This design was run with modified .lib files in place of the original ASAP7 PDK's. Gate delays, capacitances and power were changed (see the excerpt below), so these are not the results of the original ASAP7. The PDK's .lef, .gds and wire RC files are unchanged.

<file path="src/rtl/fetch_exec_sequencer.sv">
// ---------------------------------------------------------------------------
// fetch_exec_sequencer
//   Control FSM for the 8-bit core. It fetches opcode and immediate bytes over
//   a req/ack memory port, decodes them and drives register-file writes. It
//   sits between unified memory and the 8x8 register file.
//
// Ports
//   clk        in   rising-edge clock
//   reset      in   asynchronous, active-high reset
//   run        in   1 = allow a new instruction fetch
//   mem_req    out  memory read request
//   mem_addr   out  read address, stable while mem_req=1
//   mem_ack    in   read data valid this cycle; completes the request
//   mem_rdata  in   read data, sampled when mem_req & mem_ack
//   rf_raddr   out  register-file read index (combinational read)
//   rf_rdata   in   register-file read data
//   rf_we      out  register-file write strobe (one cycle)
//   rf_waddr   out  register-file write index
//   rf_wdata   out  register-file write data
//   pc         out  current instruction address
//   state      out  FSM state code (debug)
//   halted     out  sticky, set once HALT executes
//   illegal    out  one-cycle pulse on an undefined opcode
//
// Opcodes
//   LDI  0100_rr10 (rr=0..2)  Rrr <= imm, pc += 2
//   HALT 0100_1110            stop until reset
//   MOV  0000_ddss            Rdd <= Rss, pc += 1
//   anything else             illegal pulse, pc += 1
// ---------------------------------------------------------------------------
module fetch_exec_sequencer #(
  parameter int unsigned       ADDR_W   = 16,
  parameter int unsigned       DATA_W   = 8,
  parameter logic [ADDR_W-1:0] RESET_PC = 16'h8000
) (
  input  logic              clk,
  input  logic              reset,
  input  logic              run,
  output logic              mem_req,
  output logic [ADDR_W-1:0] mem_addr,
  input  logic              mem_ack,
  input  logic [DATA_W-1:0] mem_rdata,
  output logic [2:0]        rf_raddr,
  input  logic [DATA_W-1:0] rf_rdata,
  output logic              rf_we,
  output logic [2:0]        rf_waddr,
  output logic [DATA_W-1:0] rf_wdata,
  output logic [ADDR_W-1:0] pc,
  output logic [2:0]        state,
  output logic              halted,
  output logic              illegal
);

  typedef enum logic [2:0] {
    ST_FETCH     = 3'd0,
    ST_DECODE    = 3'd1,
    ST_EXECUTE   = 3'd2,
    ST_HALT      = 3'd3,
    ST_FETCH_IMM = 3'd4
  } state_e;

  state_e            state_q, state_d;
  logic [ADDR_W-1:0] pc_q, pc_d;
  logic [DATA_W-1:0] ir_q, ir_d;
  logic [DATA_W-1:0] imm_q, imm_d;
  logic              halted_q, halted_d;
  logic              mem_req_s;
  logic              is_halt_s;
  logic              is_ldi_s;
  logic              is_mov_s;

  // Opcode classification of the latched instruction byte.
  always_comb begin
    is_halt_s = (ir_q[7:0] == 8'h4E);
    // rr=3 of the LDI pattern is the HALT encoding, so it is excluded here.
    is_ldi_s  = (ir_q[7:4] == 4'b0100) && (ir_q[1:0] == 2'b10) &&
                (ir_q[3:2] != 2'b11);
    is_mov_s  = (ir_q[7:4] == 4'b0000);
  end

  // State and architectural registers with asynchronous reset.
  always_ff @(posedge clk or posedge reset) begin
    if (reset) begin
      state_q  <= ST_FETCH;
      pc_q     <= RESET_PC;
      ir_q     <= {DATA_W{1'b0}};
      imm_q    <= {DATA_W{1'b0}};
      halted_q <= 1'b0;
    end else begin
      state_q  <= state_d;
      pc_q     <= pc_d;
      ir_q     <= ir_d;
      imm_q    <= imm_d;
      halted_q <= halted_d;
    end
  end

  // Next-state logic and per-state output decode.
  always_comb begin
    state_d   = state_q;
    pc_d      = pc_q;
    ir_d      = ir_q;
    imm_d     = imm_q;
    halted_d  = halted_q;
    mem_req_s = 1'b0;
    mem_addr  = pc_q;
    rf_raddr  = 3'd0;
    rf_we     = 1'b0;
    rf_waddr  = 3'd0;
    rf_wdata  = {DATA_W{1'b0}};
    illegal   = 1'b0;

    case (state_q)
      ST_FETCH: begin
        // A low run only stalls here, never mid-instruction.
        if (run) begin
          mem_req_s = 1'b1;
          mem_addr  = pc_q;
          if (mem_ack) begin
            ir_d    = mem_rdata;
            state_d = ST_DECODE;
          end else begin
            state_d = ST_FETCH;
          end
        end else begin
          state_d = ST_FETCH;
        end
      end

      ST_DECODE: begin
        if (is_ldi_s) begin
          state_d = ST_FETCH_IMM;
        end else begin
          state_d = ST_EXECUTE;
        end
      end

      ST_FETCH_IMM: begin
        mem_req_s = 1'b1;
        mem_addr  = pc_q + ADDR_W'(1);
        if (mem_ack) begin
          imm_d   = mem_rdata;
          state_d = ST_EXECUTE;
        end else begin
          state_d = ST_FETCH_IMM;
        end
      end

      ST_EXECUTE: begin
        rf_raddr = {1'b0, ir_q[1:0]};
        if (is_halt_s) begin
          halted_d = 1'b1;
          state_d  = ST_HALT;
        end else if (is_ldi_s) begin
          rf_we    = 1'b1;
          rf_waddr = {1'b0, ir_q[3:2]};
          rf_wdata = imm_q;
          pc_d     = pc_q + ADDR_W'(2);
          state_d  = ST_FETCH;
        end else if (is_mov_s) begin
          rf_we    = 1'b1;
          rf_waddr = {1'b0, ir_q[3:2]};
          rf_wdata = rf_rdata;
          pc_d     = pc_q + ADDR_W'(1);
          state_d  = ST_FETCH;
        end else begin
          illegal  = 1'b1;
          pc_d     = pc_q + ADDR_W'(1);
          state_d  = ST_FETCH;
        end
      end

      ST_HALT: begin
        state_d = ST_HALT;
      end

      default: begin
        state_d = ST_FETCH;
      end
    endcase
  end

  // Reset must drop the request at once, even while run holds FETCH requesting.
  always_comb begin
    mem_req = mem_req_s & ~reset;
    pc      = pc_q;
    state   = state_q;
    halted  = halted_q;
  end

endmodule

</file>
<file path="config.mk">
export PLATFORM = asap7
export DESIGN_NAME = fetch_exec_sequencer
export DESIGN_NICKNAME = d
export VERILOG_FILES = /design/src/rtl/fetch_exec_sequencer.sv
export SDC_FILE = /design/constraint.sdc
export NUM_CORES = 1
export LEC_CHECK = 0
export ABC_AREA = 1
export BUFFER_PORTS_ARGS = -buffer_cell BUFx2_ASAP7_75t_R
export CORE_AREA = 0.8 0.8 8.5 11.7
export CORNER = TC
export DETAILED_ROUTE_END_ITERATION = 10
export DIE_AREA = 0 0 9.3 12.5
export PLACE_DENSITY = 0.79
export SLEW_MARGIN = 20
export SYNTH_ARGS = -nofsm -noshare
export SYNTH_HDL_FRONTEND = slang
export SYNTH_SLANG_ARGS = --single-unit
export TC_NLDM_LIB_FILES = /design/modified/asap7sc7p5t_AO_RVT_TT_nldm_211120.lib /design/modified/asap7sc7p5t_INVBUF_RVT_TT_nldm_220122.lib /design/modified/asap7sc7p5t_OA_RVT_TT_nldm_211120.lib /design/modified/asap7sc7p5t_SIMPLE_RVT_TT_nldm_211120.lib /design/modified/asap7sc7p5t_SEQ_RVT_TT_nldm_220123.lib
</file>
<file path="constraint.sdc">
# times in ps, capacitances in fF
create_clock -name clk -period 520 [get_ports clk]
set_clock_uncertainty 20 [all_clocks]
set_input_delay 52 -clock clk [delete_from_list [all_inputs] [get_ports clk]]
set_output_delay 52 -clock clk [all_outputs]
set_load 5 [all_outputs]
</file>
<file path="asap7_excerpts/config.mk">
# Some lines of asap7/config.mk
# The design's config.mk overrides what is set with ?=.
export DONT_USE_CELLS          = *x1p*_ASAP7* *xp*_ASAP7*
export DONT_USE_CELLS          += SDF* ICG*
export MIN_ROUTING_LAYER       ?= M2
export MIN_CLK_ROUTING_LAYER   ?= M4
export MAX_ROUTING_LAYER       ?= M7
</file>
<file path="asap7_excerpts/tech.lef">
# Some lines of asap7/lef/asap7_tech_1x_201209.lef
LAYER M1
  TYPE ROUTING ;
  DIRECTION VERTICAL ;
  PITCH 0.036 ;
  WIDTH 0.018 ;
END M1
LAYER M2
  TYPE ROUTING ;
  DIRECTION HORIZONTAL ;
  WIDTH 0.018 ;
  PITCH 0.045 0.036 ;
END M2
LAYER M3
  TYPE ROUTING ;
  DIRECTION VERTICAL ;
  PITCH 0.036 ;
  WIDTH 0.018 ;
END M3
LAYER M4
  TYPE ROUTING ;
  DIRECTION HORIZONTAL ;
  PITCH 0.048 ;
  WIDTH 0.024 ;
END M4
LAYER M5
  TYPE ROUTING ;
  DIRECTION VERTICAL ;
  PITCH 0.048 ;
  WIDTH 0.024 ;
END M5
LAYER M6
  TYPE ROUTING ;
  DIRECTION HORIZONTAL ;
  PITCH 0.064 ;
  WIDTH 0.032 ;
END M6
LAYER M7
  TYPE ROUTING ;
  DIRECTION VERTICAL ;
  PITCH 0.064 ;
  WIDTH 0.032 ;
  TYPE ROUTING ;
  DIRECTION VERTICAL ;
END M7
# Some lines of asap7/lef/asap7sc7p5t_28_R_1x_220121a.lef
SITE asap7sc7p5t
  CLASS CORE ;
  SIZE 0.054 BY 0.270 ;
END asap7sc7p5t
</file>
<file path="asap7_excerpts/setRC.tcl">
# Some lines of asap7/setRC.tcl
# kohm/um and fF/um, for estimates until the routed wires are extracted.
set_layer_rc -layer M2 -resistance 4.62311E-02 -capacitance 1.84542E-01
set_layer_rc -layer M3 -resistance 3.63251E-02 -capacitance 1.53955E-01
set_layer_rc -layer M4 -resistance 2.03083E-02 -capacitance 1.89434E-01
set_layer_rc -layer M5 -resistance 1.93005E-02 -capacitance 1.71593E-01
set_layer_rc -layer M6 -resistance 1.18619E-02 -capacitance 1.76146E-01
set_layer_rc -layer M7 -resistance 1.25311E-02 -capacitance 1.47030E-01
set_wire_rc -signal -resistance 3.23151E-02 -capacitance 1.73323E-01
set_wire_rc -clock -resistance 5.13971E-02 -capacitance 1.44549E-01
</file>
<file path="asap7_excerpts/modified/cells.lib">
/* modified .lib (not the original values) */
/* Excerpt of the modified library that the flow read. It holds, for a selection of cell families,
   the type with the most total area after synthesis of the first run. It also covers part of the
   worst setup path after synthesis of the first run. Delay tables are given for some arcs of that
   path, cut to the rows and columns near its slews and loads. Where several tables fit an arc's
   edges, the slowest sets its delay; tables that set no delay on this path are left out. The other
   tables are samples, cut to their first index points. Units and nominal conditions, the same in
   each file, are given once. Everything else is left out. */
/* /design/modified/asap7sc7p5t_AO_RVT_TT_nldm_211120.lib (modified) */
library (asap7sc7p5t_AO_RVT_TT_nldm_211120) {
  delay_model : table_lookup;
  capacitive_load_unit (1,ff);
  leakage_power_unit : "1pW";
  time_unit : "1ps";
  voltage_unit : "1V";
  nom_voltage : 0.7;
  lu_table_template (delay_template_7x7_x1) {
    variable_1 : input_net_transition;
    variable_2 : total_output_net_capacitance;
  }
  cell (AO21x1_ASAP7_75t_R) {
    area : 0.08748;
    leakage_power () {
      value : 49.7465;
    }
    pin (Y) {
      direction : output;
      function : "(A1 * A2) + (B)";
      timing () {
        related_pin : "A1";
        timing_sense : positive_unate;
        timing_type : combinational;
        cell_rise (delay_template_7x7_x1) {
          index_1 ("5, 10");
          index_2 ("0.72, 1.44, 2.88");
          values ( \
            "16.4919, 19.7289, 25.6107", \
            "17.5878, 20.8231, 26.6996" \
          );
        }
      }
    }
    pin (A1) {
      direction : input;
      capacitance : 0.45038;
    }
    pin (A2) {
      direction : input;
      capacitance : 0.461716;
    }
    pin (B) {
      direction : input;
      capacitance : 0.462297;
    }
  }
}
/* /design/modified/asap7sc7p5t_INVBUF_RVT_TT_nldm_220122.lib (modified) */
library (asap7sc7p5t_INVBUF_RVT_TT_nldm_211120) {
  lu_table_template (delay_template_7x7_x1) {
    variable_1 : input_net_transition;
    variable_2 : total_output_net_capacitance;
  }
  cell (BUFx12f_ASAP7_75t_R) {
    area : 0.26244;
    leakage_power () {
      value : 327.418;
    }
    pin (Y) {
      direction : output;
      function : "A";
    }
    pin (A) {
      direction : input;
      capacitance : 2.15545;
    }
  }
  cell (BUFx6f_ASAP7_75t_R) {
    area : 0.1458;
    pin (Y) {
      direction : output;
      function : "A";
      timing () {
        related_pin : "A";
        timing_sense : positive_unate;
        timing_type : combinational;
        cell_fall (delay_template_7x7_x1) {
          index_1 ("10, 20, 40");
          index_2 ("5.76, 11.52");
          values ( \
            "25.9171, 30.8147", \
            "30.5226, 35.4207", \
            "38.483, 43.5513" \
          );
        }
      }
    }
    pin (A) {
      direction : input;
      capacitance : 1.10664;
    }
  }
  cell (INVx1_ASAP7_75t_R) {
    area : 0.04374;
    leakage_power () {
      value : 25.0678;
    }
    pin (Y) {
      direction : output;
      function : "!A";
    }
    pin (A) {
      direction : input;
      capacitance : 0.564134;
    }
  }
  cell (INVx2_ASAP7_75t_R) {
    area : 0.05832;
    pin (Y) {
      direction : output;
      function : "!A";
      timing () {
        related_pin : "A";
        timing_sense : negative_unate;
        timing_type : combinational;
        cell_fall (delay_template_7x7_x1) {
          index_1 ("10, 20, 40, 80");
          index_2 ("2.88, 5.76, 11.52");
          values ( \
            "6.98595, 10.3015, 16.9576", \
            "9.21395, 12.8558, 19.4747", \
            "12.265, 17.2044, 24.6818", \
            "16.2633, 23.1748, 33.2067" \
          );
        }
      }
    }
    pin (A) {
      direction : input;
      capacitance : 1.08546;
    }
  }
}
/* /design/modified/asap7sc7p5t_OA_RVT_TT_nldm_211120.lib (modified) */
library (asap7sc7p5t_OA_RVT_TT_nldm_211120) {
  lu_table_template (delay_template_7x7_x1) {
    variable_1 : input_net_transition;
    variable_2 : total_output_net_capacitance;
  }
  cell (OAI21x1_ASAP7_75t_R) {
    area : 0.11664;
    leakage_power () {
      value : 68.6416;
    }
    pin (Y) {
      direction : output;
      function : "(!A1 * !A2) + (!B)";
      timing () {
        related_pin : "A1";
        timing_sense : negative_unate;
        timing_type : combinational;
        cell_rise (delay_template_7x7_x1) {
          index_1 ("5, 10");
          index_2 ("0.72, 1.44");
          values ( \
            "8.47191, 10.8087", \
            "9.71585, 12.0761" \
          );
        }
      }
    }
    pin (A1) {
      direction : input;
      capacitance : 1.01228;
    }
    pin (A2) {
      direction : input;
      capacitance : 0.866772;
    }
    pin (B) {
      direction : input;
      capacitance : 1.13813;
    }
  }
}
/* /design/modified/asap7sc7p5t_SIMPLE_RVT_TT_nldm_211120.lib (modified) */
library (asap7sc7p5t_SIMPLE_RVT_TT_nldm_211120) {
  lu_table_template (delay_template_7x7_x1) {
    variable_1 : input_net_transition;
    variable_2 : total_output_net_capacitance;
  }
  power_lut_template (power_template_7x7_x1) {
    variable_1 : input_transition_time;
    variable_2 : total_output_net_capacitance;
  }
  cell (AND2x2_ASAP7_75t_R) {
    area : 0.08748;
    leakage_power () {
      value : 70.3994;
    }
    pin (Y) {
      direction : output;
      function : "(A * B)";
      timing () {
        related_pin : "B";
        timing_sense : positive_unate;
        timing_type : combinational;
        cell_rise (delay_template_7x7_x1) {
          index_1 ("20, 40");
          index_2 ("1.44, 2.88");
          values ( \
            "18.5494, 21.3051", \
            "22.4729, 25.296" \
          );
        }
      }
    }
    pin (A) {
      direction : input;
      capacitance : 0.376994;
    }
    pin (B) {
      direction : input;
      capacitance : 0.410531;
    }
  }
  cell (NAND2x1_ASAP7_75t_R) {
    area : 0.08748;
    leakage_power () {
      value : 52.9166;
    }
    pin (Y) {
      direction : output;
      function : "(!A) + (!B)";
      timing () {
        related_pin : "A";
        timing_sense : negative_unate;
        timing_type : combinational;
        cell_rise (delay_template_7x7_x1) {
          index_1 ("5, 10");
          index_2 ("0.72, 1.44");
          values ( \
            "9.13185, 11.7403", \
            "10.6414, 13.3355" \
          );
        }
      }
      internal_power () {
        related_pin : "B";
        rise_power (power_template_7x7_x1) {
          index_1 ("5, 10, 20");
          index_2 ("0.72, 1.44, 2.88");
          values ( \
            "0.226857, 0.235881, 0.24319", \
            "0.217932, 0.225003, 0.233181", \
            "0.209104, 0.214483, 0.222632" \
          );
        }
      }
    }
    pin (A) {
      direction : input;
      capacitance : 1.11891;
    }
    pin (B) {
      direction : input;
      capacitance : 1.11907;
    }
  }
  cell (NOR2x1_ASAP7_75t_R) {
    area : 0.08748;
    leakage_power () {
      value : 32.0045;
    }
    pin (Y) {
      direction : output;
      function : "(!A * !B)";
      timing () {
        related_pin : "B";
        timing_sense : negative_unate;
        timing_type : combinational;
        cell_rise (delay_template_7x7_x1) {
          index_1 ("10, 20");
          index_2 ("1.44, 2.88, 5.76");
          values ( \
            "10.3108, 14.8816, 23.9823", \
            "12.8184, 17.5146, 26.6463" \
          );
        }
      }
      internal_power () {
        related_pin : "B";
        rise_power (power_template_7x7_x1) {
          index_1 ("5, 10, 20");
          index_2 ("0.72, 1.44, 2.88");
          values ( \
            "0.307909, 0.313944, 0.31828", \
            "0.298148, 0.307433, 0.310009", \
            "0.291445, 0.296393, 0.30189" \
          );
        }
      }
    }
    pin (A) {
      direction : input;
      capacitance : 0.821115;
    }
    pin (B) {
      direction : input;
      capacitance : 0.834088;
    }
  }
  cell (OR3x2_ASAP7_75t_R) {
    area : 0.10206;
    leakage_power () {
      value : 98.5212;
    }
    pin (Y) {
      direction : output;
      function : "(A) + (B) + (C)";
      timing () {
        related_pin : "B";
        timing_sense : positive_unate;
        timing_type : combinational;
        cell_fall (delay_template_7x7_x1) {
          index_1 ("5, 10, 20");
          index_2 ("2.88, 5.76");
          values ( \
            "37.6298, 44.1226", \
            "38.7793, 45.2642", \
            "41.1063, 47.6048" \
          );
        }
      }
    }
    pin (A) {
      direction : input;
      capacitance : 0.526399;
    }
    pin (B) {
      direction : input;
      capacitance : 0.49049;
    }
    pin (C) {
      direction : input;
      capacitance : 0.516618;
    }
  }
  cell (TIEHIx1_ASAP7_75t_R) {
    area : 0.04374;
    leakage_power () {
      value : 0.42088;
    }
    pin (H) {
      direction : output;
      function : "1";
    }
  }
  cell (XOR2x1_ASAP7_75t_R) {
    area : 0.17496;
    pin (Y) {
      direction : output;
      function : "(A * !B) + (!A * B)";
      timing () {
        related_pin : "A";
        timing_sense : positive_unate;
        timing_type : combinational;
        when : "!B";
        cell_rise (delay_template_7x7_x1) {
          index_1 ("5, 10");
          index_2 ("1.44, 2.88, 5.76");
          values ( \
            "17.6978, 22.8062, 32.7208", \
            "19.1316, 24.2566, 34.173" \
          );
        }
      }
    }
    pin (A) {
      direction : input;
      capacitance : 1.3671;
    }
    pin (B) {
      direction : input;
      capacitance : 1.37032;
    }
  }
  cell (XOR2x2_ASAP7_75t_R) {
    area : 0.16038;
    leakage_power () {
      value : 105.29;
    }
    pin (Y) {
      direction : output;
      function : "(A * !B) + (!A * B)";
    }
    pin (A) {
      direction : input;
      capacitance : 0.828753;
    }
    pin (B) {
      direction : input;
      capacitance : 0.874828;
    }
  }
}
/* /design/modified/asap7sc7p5t_SEQ_RVT_TT_nldm_220123.lib (modified) */
library (asap7sc7p5t_SEQ_RVT_TT_nldm_220123) {
  lu_table_template (delay_template_7x7) {
    variable_1 : input_net_transition;
    variable_2 : total_output_net_capacitance;
  }
  power_lut_template (passive_power_template_7x1) {
    variable_1 : input_transition_time;
  }
  cell (DFFASRHQNx1_ASAP7_75t_R) {
    area : 0.37908;
    leakage_power () {
      value : 150.049;
    }
    pin (QN) {
      direction : output;
      function : "IQN";
      timing () {
        related_pin : "CLK";
        timing_sense : non_unate;
        timing_type : rising_edge;
        cell_rise (delay_template_7x7) {
          index_1 ("5, 10");
          index_2 ("1.44, 2.88");
          values ( \
            "39.5308, 45.5011", \
            "40.7369, 46.7113" \
          );
        }
      }
    }
    pin (CLK) {
      direction : input;
      capacitance : 0.430496;
      internal_power () {
        when : "(!D * !RESETN * !SETN * !QN)";
        rise_power (passive_power_template_7x1) {
          index_1 ("5, 10, 20");
          values ( \
            "0.280365, 0.277313, 0.272189" \
          );
        }
      }
    }
    pin (D) {
      direction : input;
      capacitance : 0.522361;
    }
    pin (RESETN) {
      direction : input;
      capacitance : 0.688005;
    }
    pin (SETN) {
      direction : input;
      capacitance : 1.00389;
    }
    ff (IQN,IQNN) {
      clear : "!SETN";
      clocked_on : "CLK";
      next_state : "!D";
      preset : "!RESETN";
    }
  }
}
</file>
Results with the modified .lib:
; ---- Cells and area after synthesis of the first run, for the excerpt's cell types
[synth_cells_by_type]
columns = cell, count, area_um2
row1 = DFFASRHQNx1, 36, 13.647
row2 = NOR2x1, 59, 5.161
row3 = NAND2x1, 37, 3.237
row4 = AO21x1, 34, 2.974
row5 = OAI21x1, 24, 2.799
row6 = XOR2x2, 14, 2.245
row7 = INVx1, 44, 1.925
row8 = AND2x2, 20, 1.750
row9 = BUFx12f, 5, 1.312
row10 = BUFx6f, 6, 0.875
row11 = XOR2x1, 2, 0.350
row12 = INVx2, 4, 0.233
row13 = OR3x2, 1, 0.102
row14 = TIEHIx1, 1, 0.044
row15 = other types (18), 66, 7.450
row16 = all cells, 353, 44.104

; ---- Cell delays on the worst setup path before layout of the first run
; No wires, ideal clock.
[synth_path_start]
path_kind = register to output
launch_clock_arrival_ps = 0.0
[synth_path_arcs]
columns = cell, pins, edge_in_out, in_slew_ps, fanout, load_fF, arc_delay_ps
row1 = DFFASRHQNx1, CLK->QN, rise->rise, 0.0, 3, 1.95, 40.4
row2 = INVx2, A->Y, rise->fall, 21.6, 4, 7.07, 14.7
row3 = OR3x2, B->Y, fall->fall, 19.2, 3, 3.35, 42.0
row4 = BUFx6f, A->Y, fall->fall, 20.8, 10, 8.77, 33.4
row5 = NOR2x1, B->Y, fall->rise, 19.2, 3, 2.28, 15.4
row6 = AND2x2, B->Y, rise->rise, 21.0, 1, 1.37, 18.6
row7 = XOR2x1, A->Y, rise->rise, 9.0, 1, 5.00, 31.3
[synth_path_end]
t_arrival_ps = 195.8
required_time_ps = 448.0
slack_ps = 252.2

Results with the modified .lib:
==> run_results.csv, run 1 <==
group,metric,value,unit
sta,drv_slew,0,
logic_synthesis,yosysWarningCount,1,
logic_synthesis,ys_seq_elements,36,
power_and_ir_drop,p_sw,0.0334,mW
worst_setup_path,crit_fanout,13,
final_layout,drive_gt1_frac,0.317,
routing,drt_iter0_markers,19,
cts,cts-resized-gates,0,
power_and_ir_drop,p_comb_frac,0.083,
routing,routedWlPerCell,1.61,um
floorplan,fp.dieW,9.30,um
sta,rsz0062_at_grt,"no",
global_route,grt.total_usage,0.0967,
worst_setup_path,cp_data_required_time,448,ps
routing,drtAntennaViolNets,0,
floorplan,rows,40,
placement,routabilityCongestion,0.599,
floorplan,die-area,116,um2
logic_synthesis,synth-seq-area-share,0.309,
global_route,grt.overflow.total,0,
cts,root_buffer,"BUFx4",
sta,period_needed,385,ps
cts,path_clk_slew,28,ps
routing,drc,0,
final_layout,multi_input_area,25.2,um2
sta,setup_viol_count_final,0,
floorplan,initial_core_util,0.533,
power_and_ir_drop,power_switching_share,0.261,
worst_setup_path,max_stage_delay,62,ps
worst_setup_path,crit_slowest_cell,"OR3x2",
worst_setup_path,cp_num_buf_inv,2,
placement,io_buffers,70,
cts,hold_buffers,9,
status,outcome,"finished clean",
cts,h-tree-depth,2,
power_and_ir_drop,p_leak,21.0,nW
global_route,grt_pass1_wl,1430,um
logic_synthesis,syn_area,44.1,um2
worst_setup_path,critical-path-top-delay-family,"buffers and inverters",
power_and_ir_drop,internal-power,0.0943,mW
sta,tns,0,ps
power_and_ir_drop,ir_drop,1390,uV
worst_setup_path,worstPathCellList,"OR3x2 > INVx1 > NOR2x1 > AO21x1 > BUFx2",
logic_synthesis,yosys.area.top_type,"DFFASRHQNx1",
sta,tightestPinTransition,134,ps
job,maxCapViolCount,0,
logic_synthesis,netlist_top_cells_area,"DFFASRHQNx1 31%, NOR2x1 12%, NAND2x1 7.3%",
sta,max_slew_margin,0.583,
global_route,grt_pass1_vias,3170,
final_layout,final_nets,477,
routing,firstDrtPassIters,4,
cts,cts.sinks,36,
final_layout,synthToLayoutAreaGrowth,17.5,%
placement,place_area,50.3,um2
worst_hold_path,hold_path.class,"input pin to register",
placement,dp_hpwl,685,um
cts,clkLatencyLatePin,73,ps
final_layout,fillers,483,
cts,cts_tree,"built",
worst_setup_path,cp-end-kind,"output pin",
worst_setup_path,worstSetupPathType,"register to output pin",
sta,fin_crit_sh,0.741,
final_layout,post-route-cell-area,51.8,um2
sta,timing.fmax,2600,MHz
power_and_ir_drop,power_density,2460,mW/mm2
logic_synthesis,synth_top_area_frac,0.309,
final_layout,regArea,13.6,um2
floorplan,coreArea,82.8,um2
global_route,grt_max_degree,37,
worst_setup_path,cp.arrival,313,ps
power_and_ir_drop,pwr-share-clk,0.439,
cts,cts_setup_buffers,0,
routing,vias_per_cell,5.91,
final_layout,antenna_cells,0,
power_and_ir_drop,seq_power_share,0.478,
cts,numCtsBuffers,5,
cts,cts_buffer_depth,2,
logic_synthesis,syn_avg_cell_area,0.125,um2
logic_synthesis,post_synth_num_cell_types,32,
sta,final_hold_viol_count,0,
routing,wirelength,867,um
worst_setup_path,start_kind,"register",
floorplan,ios,73,
routing,vias,3182,
logic_synthesis,syn_inst,353,
floorplan,die-height,12.5,um
## power groups by stage
stage,sequential (mW),clock [mW],combinational [mW]
after global placement,0.0631,0,0.00922
final,0.0611,0.0561,0.0106
after global routing,0.0611,0.0594,0.0113
after detailed placement,0.0631,0,0.00927
after CTS,0.0611,0.0566,0.0105
after floorplan,0.0630,0,0.00589
## per-stage QoR
stage | util | std cells | worst slack, ps | hold slack, ps | power, mW
final | 0.626 | 538 | 135 | 9.54 | 0.128
after global routing | 0.626 | 538 | 123 | 6.89 | 0.132
after CTS | 0.626 | 538 | 135 | 7.89 | 0.128
after detailed placement | 0.608 | 521 | 215 | 18.8 | 0.0724
after global placement | 0.608 | 521 | 218 | 18.4 | 0.0723
after floorplan | - | 389 | 252 | 16.8 | 0.0689
## per-layer routing
metal | vias to the layer above | wire (um) | global-route usage
M1 | 1271 | - | -
M7 | - | 0 | 0
M5 | 0 | 40 | 0.0289
M6 | 0 | 0 | 0
M3 | 157 | 493 | 0.234
M2 | 1705 | 275 | 0.178
M4 | 49 | 57 | 0.0235
## cell usage in the layout (no fill, tap or decap), drive strengths merged
master and n:
BUF 87, NOR2 64, INV 50, NAND2 39, DFFASRHQN 36, TIEHI 36, AO21 34, OAI21 24
AND2 20, AND3 17, XOR2 16, AOI21 13, OA21 7, AND4 3, NOR3 3, OAI22 2
TIELO 2, OR3 2, XNOR2 1, AOI211 1, AO32 1
## worst reg2reg max path, stage delays in order (launching register included)
cell and delay (ps):
DFFASRHQNx1 49, INVx2 11, AND3x1 59, OA21x2 60
AND3x1 32, NOR2x1 8, NOR2x1 8
## flip-flops by register name (all words and copies together) (netlist names)
register	flops
halted	1
pc	16
ir_q	8
state	3
imm_q	8
## kinds of logic (layout without fill, tap and decap cells)
kind of cell / after synthesis / after routing / synth area share
other: 2 / 38 / 0.00198
AOI/OAI and AO/OA: 82 / 82 / 0.195
and+or+nand+nor: 148 / 148 / 0.314
DFF: 36 / 36 / 0.309
xor gates and xnor gates: 17 / 17 / 0.0625
buffers and inverters: 68 / 137 / 0.117
## layout make-up
cell class,count,share of cell area
Timing Repair Buffer,80,0.113
Sequential cell,36,0.263
Clock buffer,7,0.0144
Clock inverter,1,0.00141
Multi-Input combinational cell,247,0.486
Inverter,49,0.0445
Tap cell,80,0.0450
Tie cell,38,0.0321
## synth_stat cells
master	n
INVx8	1
BUFx2	4
BUFx12f	5
OR3x2	1
NOR2x1	59
AO21x1	34
NAND2x2	2
AND4x1	3
BUFx4f	1
OA21x2	7
AND3x1	15
OAI22x1	2
AOI211x1	1
AO32x1	1
XOR2x2	14
INVx1	44
XOR2x1	2
TIEHIx1	1
BUFx3	3
BUFx6f	6
INVx2	4
AND2x2	20
NOR2x2	5
NOR3x1	3
TIELOx1	1
OR3x1	1
XNOR2x2	1
OAI21x1	24
DFFASRHQNx1	36
AOI21x1	13
NAND2x1	37
AND3x4	2
## path summary, 6_finish.rpt
kind / slack [ps] / cells past startpoint / startpoint / endpoint
max in group asynchronous: 399 / 3 / reset / pc[15]
worst max register to register: 263 / 6 / state[1] / pc[7]
worst min register to register: 19 / 1 / halted / halted
worst max-delay path: 135 / 5 / state[2] / mem_addr[15]
min in group asynchronous: 27 / 3 / reset / pc[1]
worst min-delay path: 10 / 3 / mem_rdata[3] / imm_q[3]
(Power assumes the default switching activity.)
==> inputs of run 2 (changes only) <==
clock period = 400 ps   (was 520 ps; I/O delays follow)
Results with the modified .lib:
==> run 2 against run 1 <==
Effect of this change:
- wire length rose by 2.5%
- critical endpoint is now mem_addr[4]
- largest cell class unchanged
- critical path depth did not move
- cell area rose by 1.1%
- sequential power rose by 30%
- non-clock buffer count rose by 8
- combinational power rose by 43%
- global-route usage rose by 0.17 points
- register-to-register slack got worse by 120 ps
- setup slack got worse by 110 ps
- largest power group unchanged
- power rose by 32%
- highest routed layer unchanged
==> run_results.csv, run 2 (same netlist as run 1, synthesis figures left out) <==
group,metric,value,unit
status,outcome,"finished clean",
cts,numCtsBuffers,5,
job,maxCapViolCount,0,
final_layout,instances_no_fill,546,
sta,final_hold_viol_count,0,
routing,drtAntennaViolNets,0,
cts,path_clk_slew,27,ps
cts,root_buffer,"BUFx4",
final_layout,largest_reg_flops,16,
power_and_ir_drop,pwr-share-clk,0.437,
sta,max_slew_margin,0.574,
sta,period_needed,374,ps
floorplan,coreArea,82.8,um2
power_and_ir_drop,p_sw,0.0444,mW
final_layout,final_nets,485,
final_layout,synthToLayoutAreaGrowth,18.8,%
global_route,grt_pass1_wl,1460,um
placement,post-place-ws,107,ps
placement,dp_hpwl,689,um
floorplan,initial_core_util,0.533,
cts,cts-resized-gates,0,
sta,drv_slew,0,
placement,io_buffers,70,
worst_setup_path,r2r_start,"state[1]",
routing,wirelength,889,um
final_layout,drive_gt1_frac,0.328,
worst_setup_path,worstSetupPathType,"register to output pin",
routing,drt_iter0_markers,28,
worst_setup_path,crit_end,"mem_addr[4]",
global_route,grt_max_degree,37,
routing,wl_m3,506,um
worst_setup_path,cp.arrival,314,ps
placement,post-place-cells,521,
cts,cts_tree,"built",
worst_setup_path,reg2reg_depth,6,
floorplan,die-height,12.5,um
final_layout,antenna_cells,0,
sta,tns,0,ps
floorplan,ios,73,
routing,firstDrtPassIters,4,
sta,fin_crit_sh,0.934,
cts,h-tree-depth,2,
worst_setup_path,startpoint,"state[2]",
routing,wl_m2,276,um
final_layout,layout_common_cells,"87 x BUFx2, 59 x NOR2x1, 44 x INVx1, 37 x NAND2x1",
cts,cts_setup_buffers,0,
floorplan,fp.dieW,9.30,um
sta,tightestPinTransition,136,ps
power_and_ir_drop,p_comb_frac,0.091,
worst_setup_path,max_stage_delay,62,ps
worst_setup_path,critical-path-top-delay-family,"buffers and inverters",
placement,routabilityCongestion,0.599,
worst_setup_path,cp_num_buf_inv,2,
worst_setup_path,rrSetupSlack,143,ps
worst_setup_path,timing.rr.end,"pc[7]",
routing,routedWlPerCell,1.63,um
power_and_ir_drop,power_switching_share,0.264,
global_route,grt.overflow.total,0,
sta,setup_viol_count_final,0,
worst_setup_path,start_kind,"register",
floorplan,rows,40,
power_and_ir_drop,ir_drop,1440,uV
worst_hold_path,hold_path.class,"input pin to register",
placement,place_area,50.3,um2
worst_setup_path,crit_slowest_cell,"OR3x2",
sta,rsz0062_at_grt,"no",
power_and_ir_drop,power_density,3210,mW/mm2
routing,vias_per_cell,5.97,
final_layout,final_core_util,0.633,
final_layout,final_common_cell,"BUFx2",
worst_setup_path,cp-end-kind,"output pin",
routing,dr_wl_m4,65,um
worst_setup_path,crit_fanout,13,
worst_setup_path,worstPathCellList,"OR3x2 > INVx1 > NOR2x1 > AO21x1 > BUFx2",
power_and_ir_drop,p_leak,21.2,nW
floorplan,die-area,116,um2
power_and_ir_drop,seq_power_share,0.473,
worst_setup_path,path_depth,5,
sta,fin_ws,26.3,ps
routing,drc,0,
cts,clkLatencyLatePin,74,ps
sta,timing.fmax,2680,MHz
global_route,grt.total_usage,0.0984,
cts,cts.sinks,36,
power_and_ir_drop,internal-power,0.124,mW
worst_setup_path,cp_data_required_time,340,ps
cts,cts_buffer_depth,2,
cts,hold_buffers,17,
final_layout,post-route-cell-area,52.4,um2
global_route,grt_pass1_vias,3229,
routing,vias,3257,
==> run 2: power by group through the flow <==
stage | clock [mW] | sequential, mW | combinational, mW
3_3_place_gp | 0 | 0.0820 | 0.0120
5_1_grt | 0.0781 | 0.0795 | 0.0162
6_report | 0.0735 | 0.0795 | 0.0152
4_1_cts | 0.0739 | 0.0794 | 0.0151
2_1_floorplan | 0 | 0.0819 | 0.00766
3_5_place_dp | 0 | 0.0820 | 0.0121
==> run 2: area by class of cell <==
| cell class | count | area [um2] |
|---|---|---|
| Tap cell | 80 | 2.33 |
| Timing Repair Buffer | 88 | 6.43 |
| Clock inverter | 1 | 0.0729 |
| Inverter | 49 | 2.30 |
| Sequential cell | 36 | 13.6 |
| Multi-Input combinational cell | 247 | 25.2 |
| Fill cell | 490 | 30.4 |
| Clock buffer | 7 | 0.744 |
| Tie cell | 38 | 1.66 |
==> run 2: tightest hold or removal path, cell delays in order <==
cell and delay (ps):
BUFx2 17, BUFx2 24, INVx1 8, AO32x1 19
==> run 2: how the worst min path moves through the flow <==
stage / from / end / cells past startpoint
floorplan: halted / halted / 1
global placement: halted / halted / 1
detailed placement: halted / halted / 1
CTS: mem_ack / state[2] / 4
global route: mem_ack / state[2] / 4
finish: mem_ack / state[2] / 4
==> run 2: metal layers <==
metal,part of all wire,track usage
M2,0.31,0.179
M5,0.046,0.0315
M3,0.57,0.240
M4,0.073,0.0232
M7,0,0
M6,0,0
==> run 2: per-stage QoR <==
step / total power, mW / hold slack, ps
after floorplan: 0.0895 / 16.8
after global placement: 0.0940 / 18.4
after detailed placement: 0.0941 / 18.9
after CTS: 0.168 / 1.73
after global routing: 0.174 / 0.827
final: 0.168 / 3.46
==> inputs of run 3 (changes only) <==
PLACE_DENSITY = 0.8   (was 0.79)
Results with the modified .lib:
==> run 3 against run 2 <==
Effect of this change:
- hold slack lost 1.5 ps
- register-to-register slack got worse by 2 ps
- core utilization up 0.25 points
- wire length fell by 1.3%
- critical path depth unchanged
- sequential share of layout area down 0.10 points
- flip-flop and latch count unchanged
- largest cell class unchanged
==> run_results.csv, run 3 (same netlist as run 1, synthesis figures left out) <==
group,metric,value,unit
status,outcome,"finished clean",
sta,holdWs,2.00,ps
sta,tightestPinTransition,139,ps
cts,path_clk_slew,27,ps
placement,post-place-ws,107,ps
cts,cts_setup_buffers,0,
global_route,grt_pass1_wl,1400,um
worst_setup_path,worstPathCellList,"OR3x2 > INVx1 > NOR2x1 > AO21x1 > BUFx2",
routing,routedWlPerCell,1.61,um
cts,cts-resized-gates,0,
worst_setup_path,cp_data_required_time,340,ps
power_and_ir_drop,power_density,3490,mW/mm2
worst_setup_path,cp-end-kind,"output pin",
placement,routabilityCongestion,0.595,
cts,numCtsBuffers,5,
final_layout,final_core_util,0.635,
floorplan,initial_core_util,0.533,
placement,post-place-cells,521,
routing,vias_per_cell,5.83,
routing,dr_wl_m4,56,um
sta,rsz0062_at_grt,"no",
worst_setup_path,startpoint,"state[2]",
routing,wl_m3,501,um
worst_setup_path,path_depth,5,
global_route,grt.overflow.total,0,
cts,cts_buffer_depth,2,
worst_setup_path,cp_num_buf_inv,2,
sta,max_slew_margin,0.564,
power_and_ir_drop,p_leak,21.4,nW
routing,drt_iter0_markers,25,
routing,drc,0,
sta,timing.fmax,2680,MHz
routing,wl_m2,284,um
sta,setup_viol_count_final,0,
routing,vias,3184,
final_layout,synthToLayoutAreaGrowth,19.3,%
worst_setup_path,worstSetupPathType,"register to output pin",
routing,wirelength,877,um
floorplan,ios,73,
floorplan,coreArea,82.8,um2
floorplan,die-area,116,um2
global_route,grt.total_usage,0.0953,
cts,cts_tree,"built",
final_layout,antenna_cells,0,
sta,final_hold_viol_count,0,
worst_setup_path,crit_fanout,13,
sta,period_needed,373,ps
worst_hold_path,hold_path.class,"input pin to register",
worst_setup_path,reg2reg_depth,6,
sta,tns,0,ps
cts,h-tree-depth,2,
placement,io_buffers,70,
worst_setup_path,r2r_start,"state[1]",
floorplan,die-height,12.5,um
worst_setup_path,timing.rr.end,"pc[7]",
floorplan,fp.dieW,9.30,um
worst_setup_path,crit_slowest_cell,"OR3x2",
worst_setup_path,crit_end,"mem_addr[4]",
final_layout,drive_gt1_frac,0.328,
worst_setup_path,cp.arrival,313,ps
sta,fin_ws,26.7,ps
power_and_ir_drop,ir_drop,1510,uV
job,maxCapViolCount,0,
final_layout,final_common_cell,"BUFx2",
worst_setup_path,max_stage_delay,61,ps
routing,highest_layer,"M5",
sta,drv_slew,0,
routing,firstDrtPassIters,4,
cts,clkLatencyLatePin,75,ps
global_route,grt_max_degree,37,
routing,drtAntennaViolNets,0,
worst_setup_path,rrSetupSlack,141,ps
final_layout,instances_no_fill,546,
global_route,grt_pass1_vias,3171,
sta,fin_crit_sh,0.933,
floorplan,rows,40,
worst_setup_path,critical-path-top-delay-family,"buffers and inverters",
worst_setup_path,start_kind,"register",
cts,root_buffer,"BUFx4",
final_layout,layout_common_cells,"87 x BUFx2, 59 x NOR2x1, 44 x INVx1, 37 x NAND2x1",
cts,cts.sinks,36,
final_layout,largest_reg_flops,16,
final_layout,final_nets,485,
placement,dp_hpwl,688,um
[run 3: cell types whose count changed in the layout (fill, tap and decap cells not counted)]
cell | previous run | this run
BUFx10 | 0 | 2
BUFx4f | 2 | 0
INVx3 | 1 | 0
INVx5 | 0 | 1
[run 3: how the worst min path moves through the flow]
stage | to | slack, ps | start | cells past startpoint
after floorplan | halted | 17 | halted | 1
after global placement | halted | 18 | halted | 1
after detailed placement | halted | 20 | halted | 1
after CTS | state[2] | 1 | mem_ack | 4
after global routing | state[2] | 0.2 | mem_ack | 4
final | state[2] | 2 | mem_ack | 4
[run 3: report_power, final]
group,internal (mW),leakage [nW],switching [mW],total (mW)
Clock,0.0521,0.547,0.0367,0.0888
Combinational,0.00765,17.7,0.00758,0.0152
Sequential,0.0782,3.17,0.00116,0.0794
Total,0.138,21.4,0.0454,0.183
[run 3: worst register-to-register path: stages (launching register included)]
cell	delay, ps
DFFASRHQNx1	49
INVx2	12
AND3x1	59
OA21x2	62
AND3x1	32
NOR2x1	8
NOR2x1	8
[run 3: cell type report]
cell class	instances	area, um2
fillers	473	30.2
multi-input cells	247	25.2
repair buffers	88	6.43
tie cells	38	1.66
well taps	80	2.33
inverters	49	2.30
clock inverters	1	0.102
flip-flops and latches	36	13.6
clock buffers	7	0.919
[run 3: routing by layer]
layer / vias up / GRT usage
M1: 1286 / -
M2: 1702 / 0.170
M3: 147 / 0.235
M4: 49 / 0.0256
M5: 0 / 0.0267
M6: 0 / 0
M7: - / 0
[run 3: what timing repair did]
item                       CTS  global route
hold endpoints to repair    17             0
setup endpoints to repair    0             0
hold buffers                17             0
[run 3: metrics by stage]
step / area (um2) / total power, mW
floorplan: 45.7 / 0.0895
global placement: 50.3 / 0.0940
detailed placement: 50.3 / 0.0940
CTS: 52.6 / 0.184
global route: 52.6 / 0.189
finish: 52.6 / 0.183
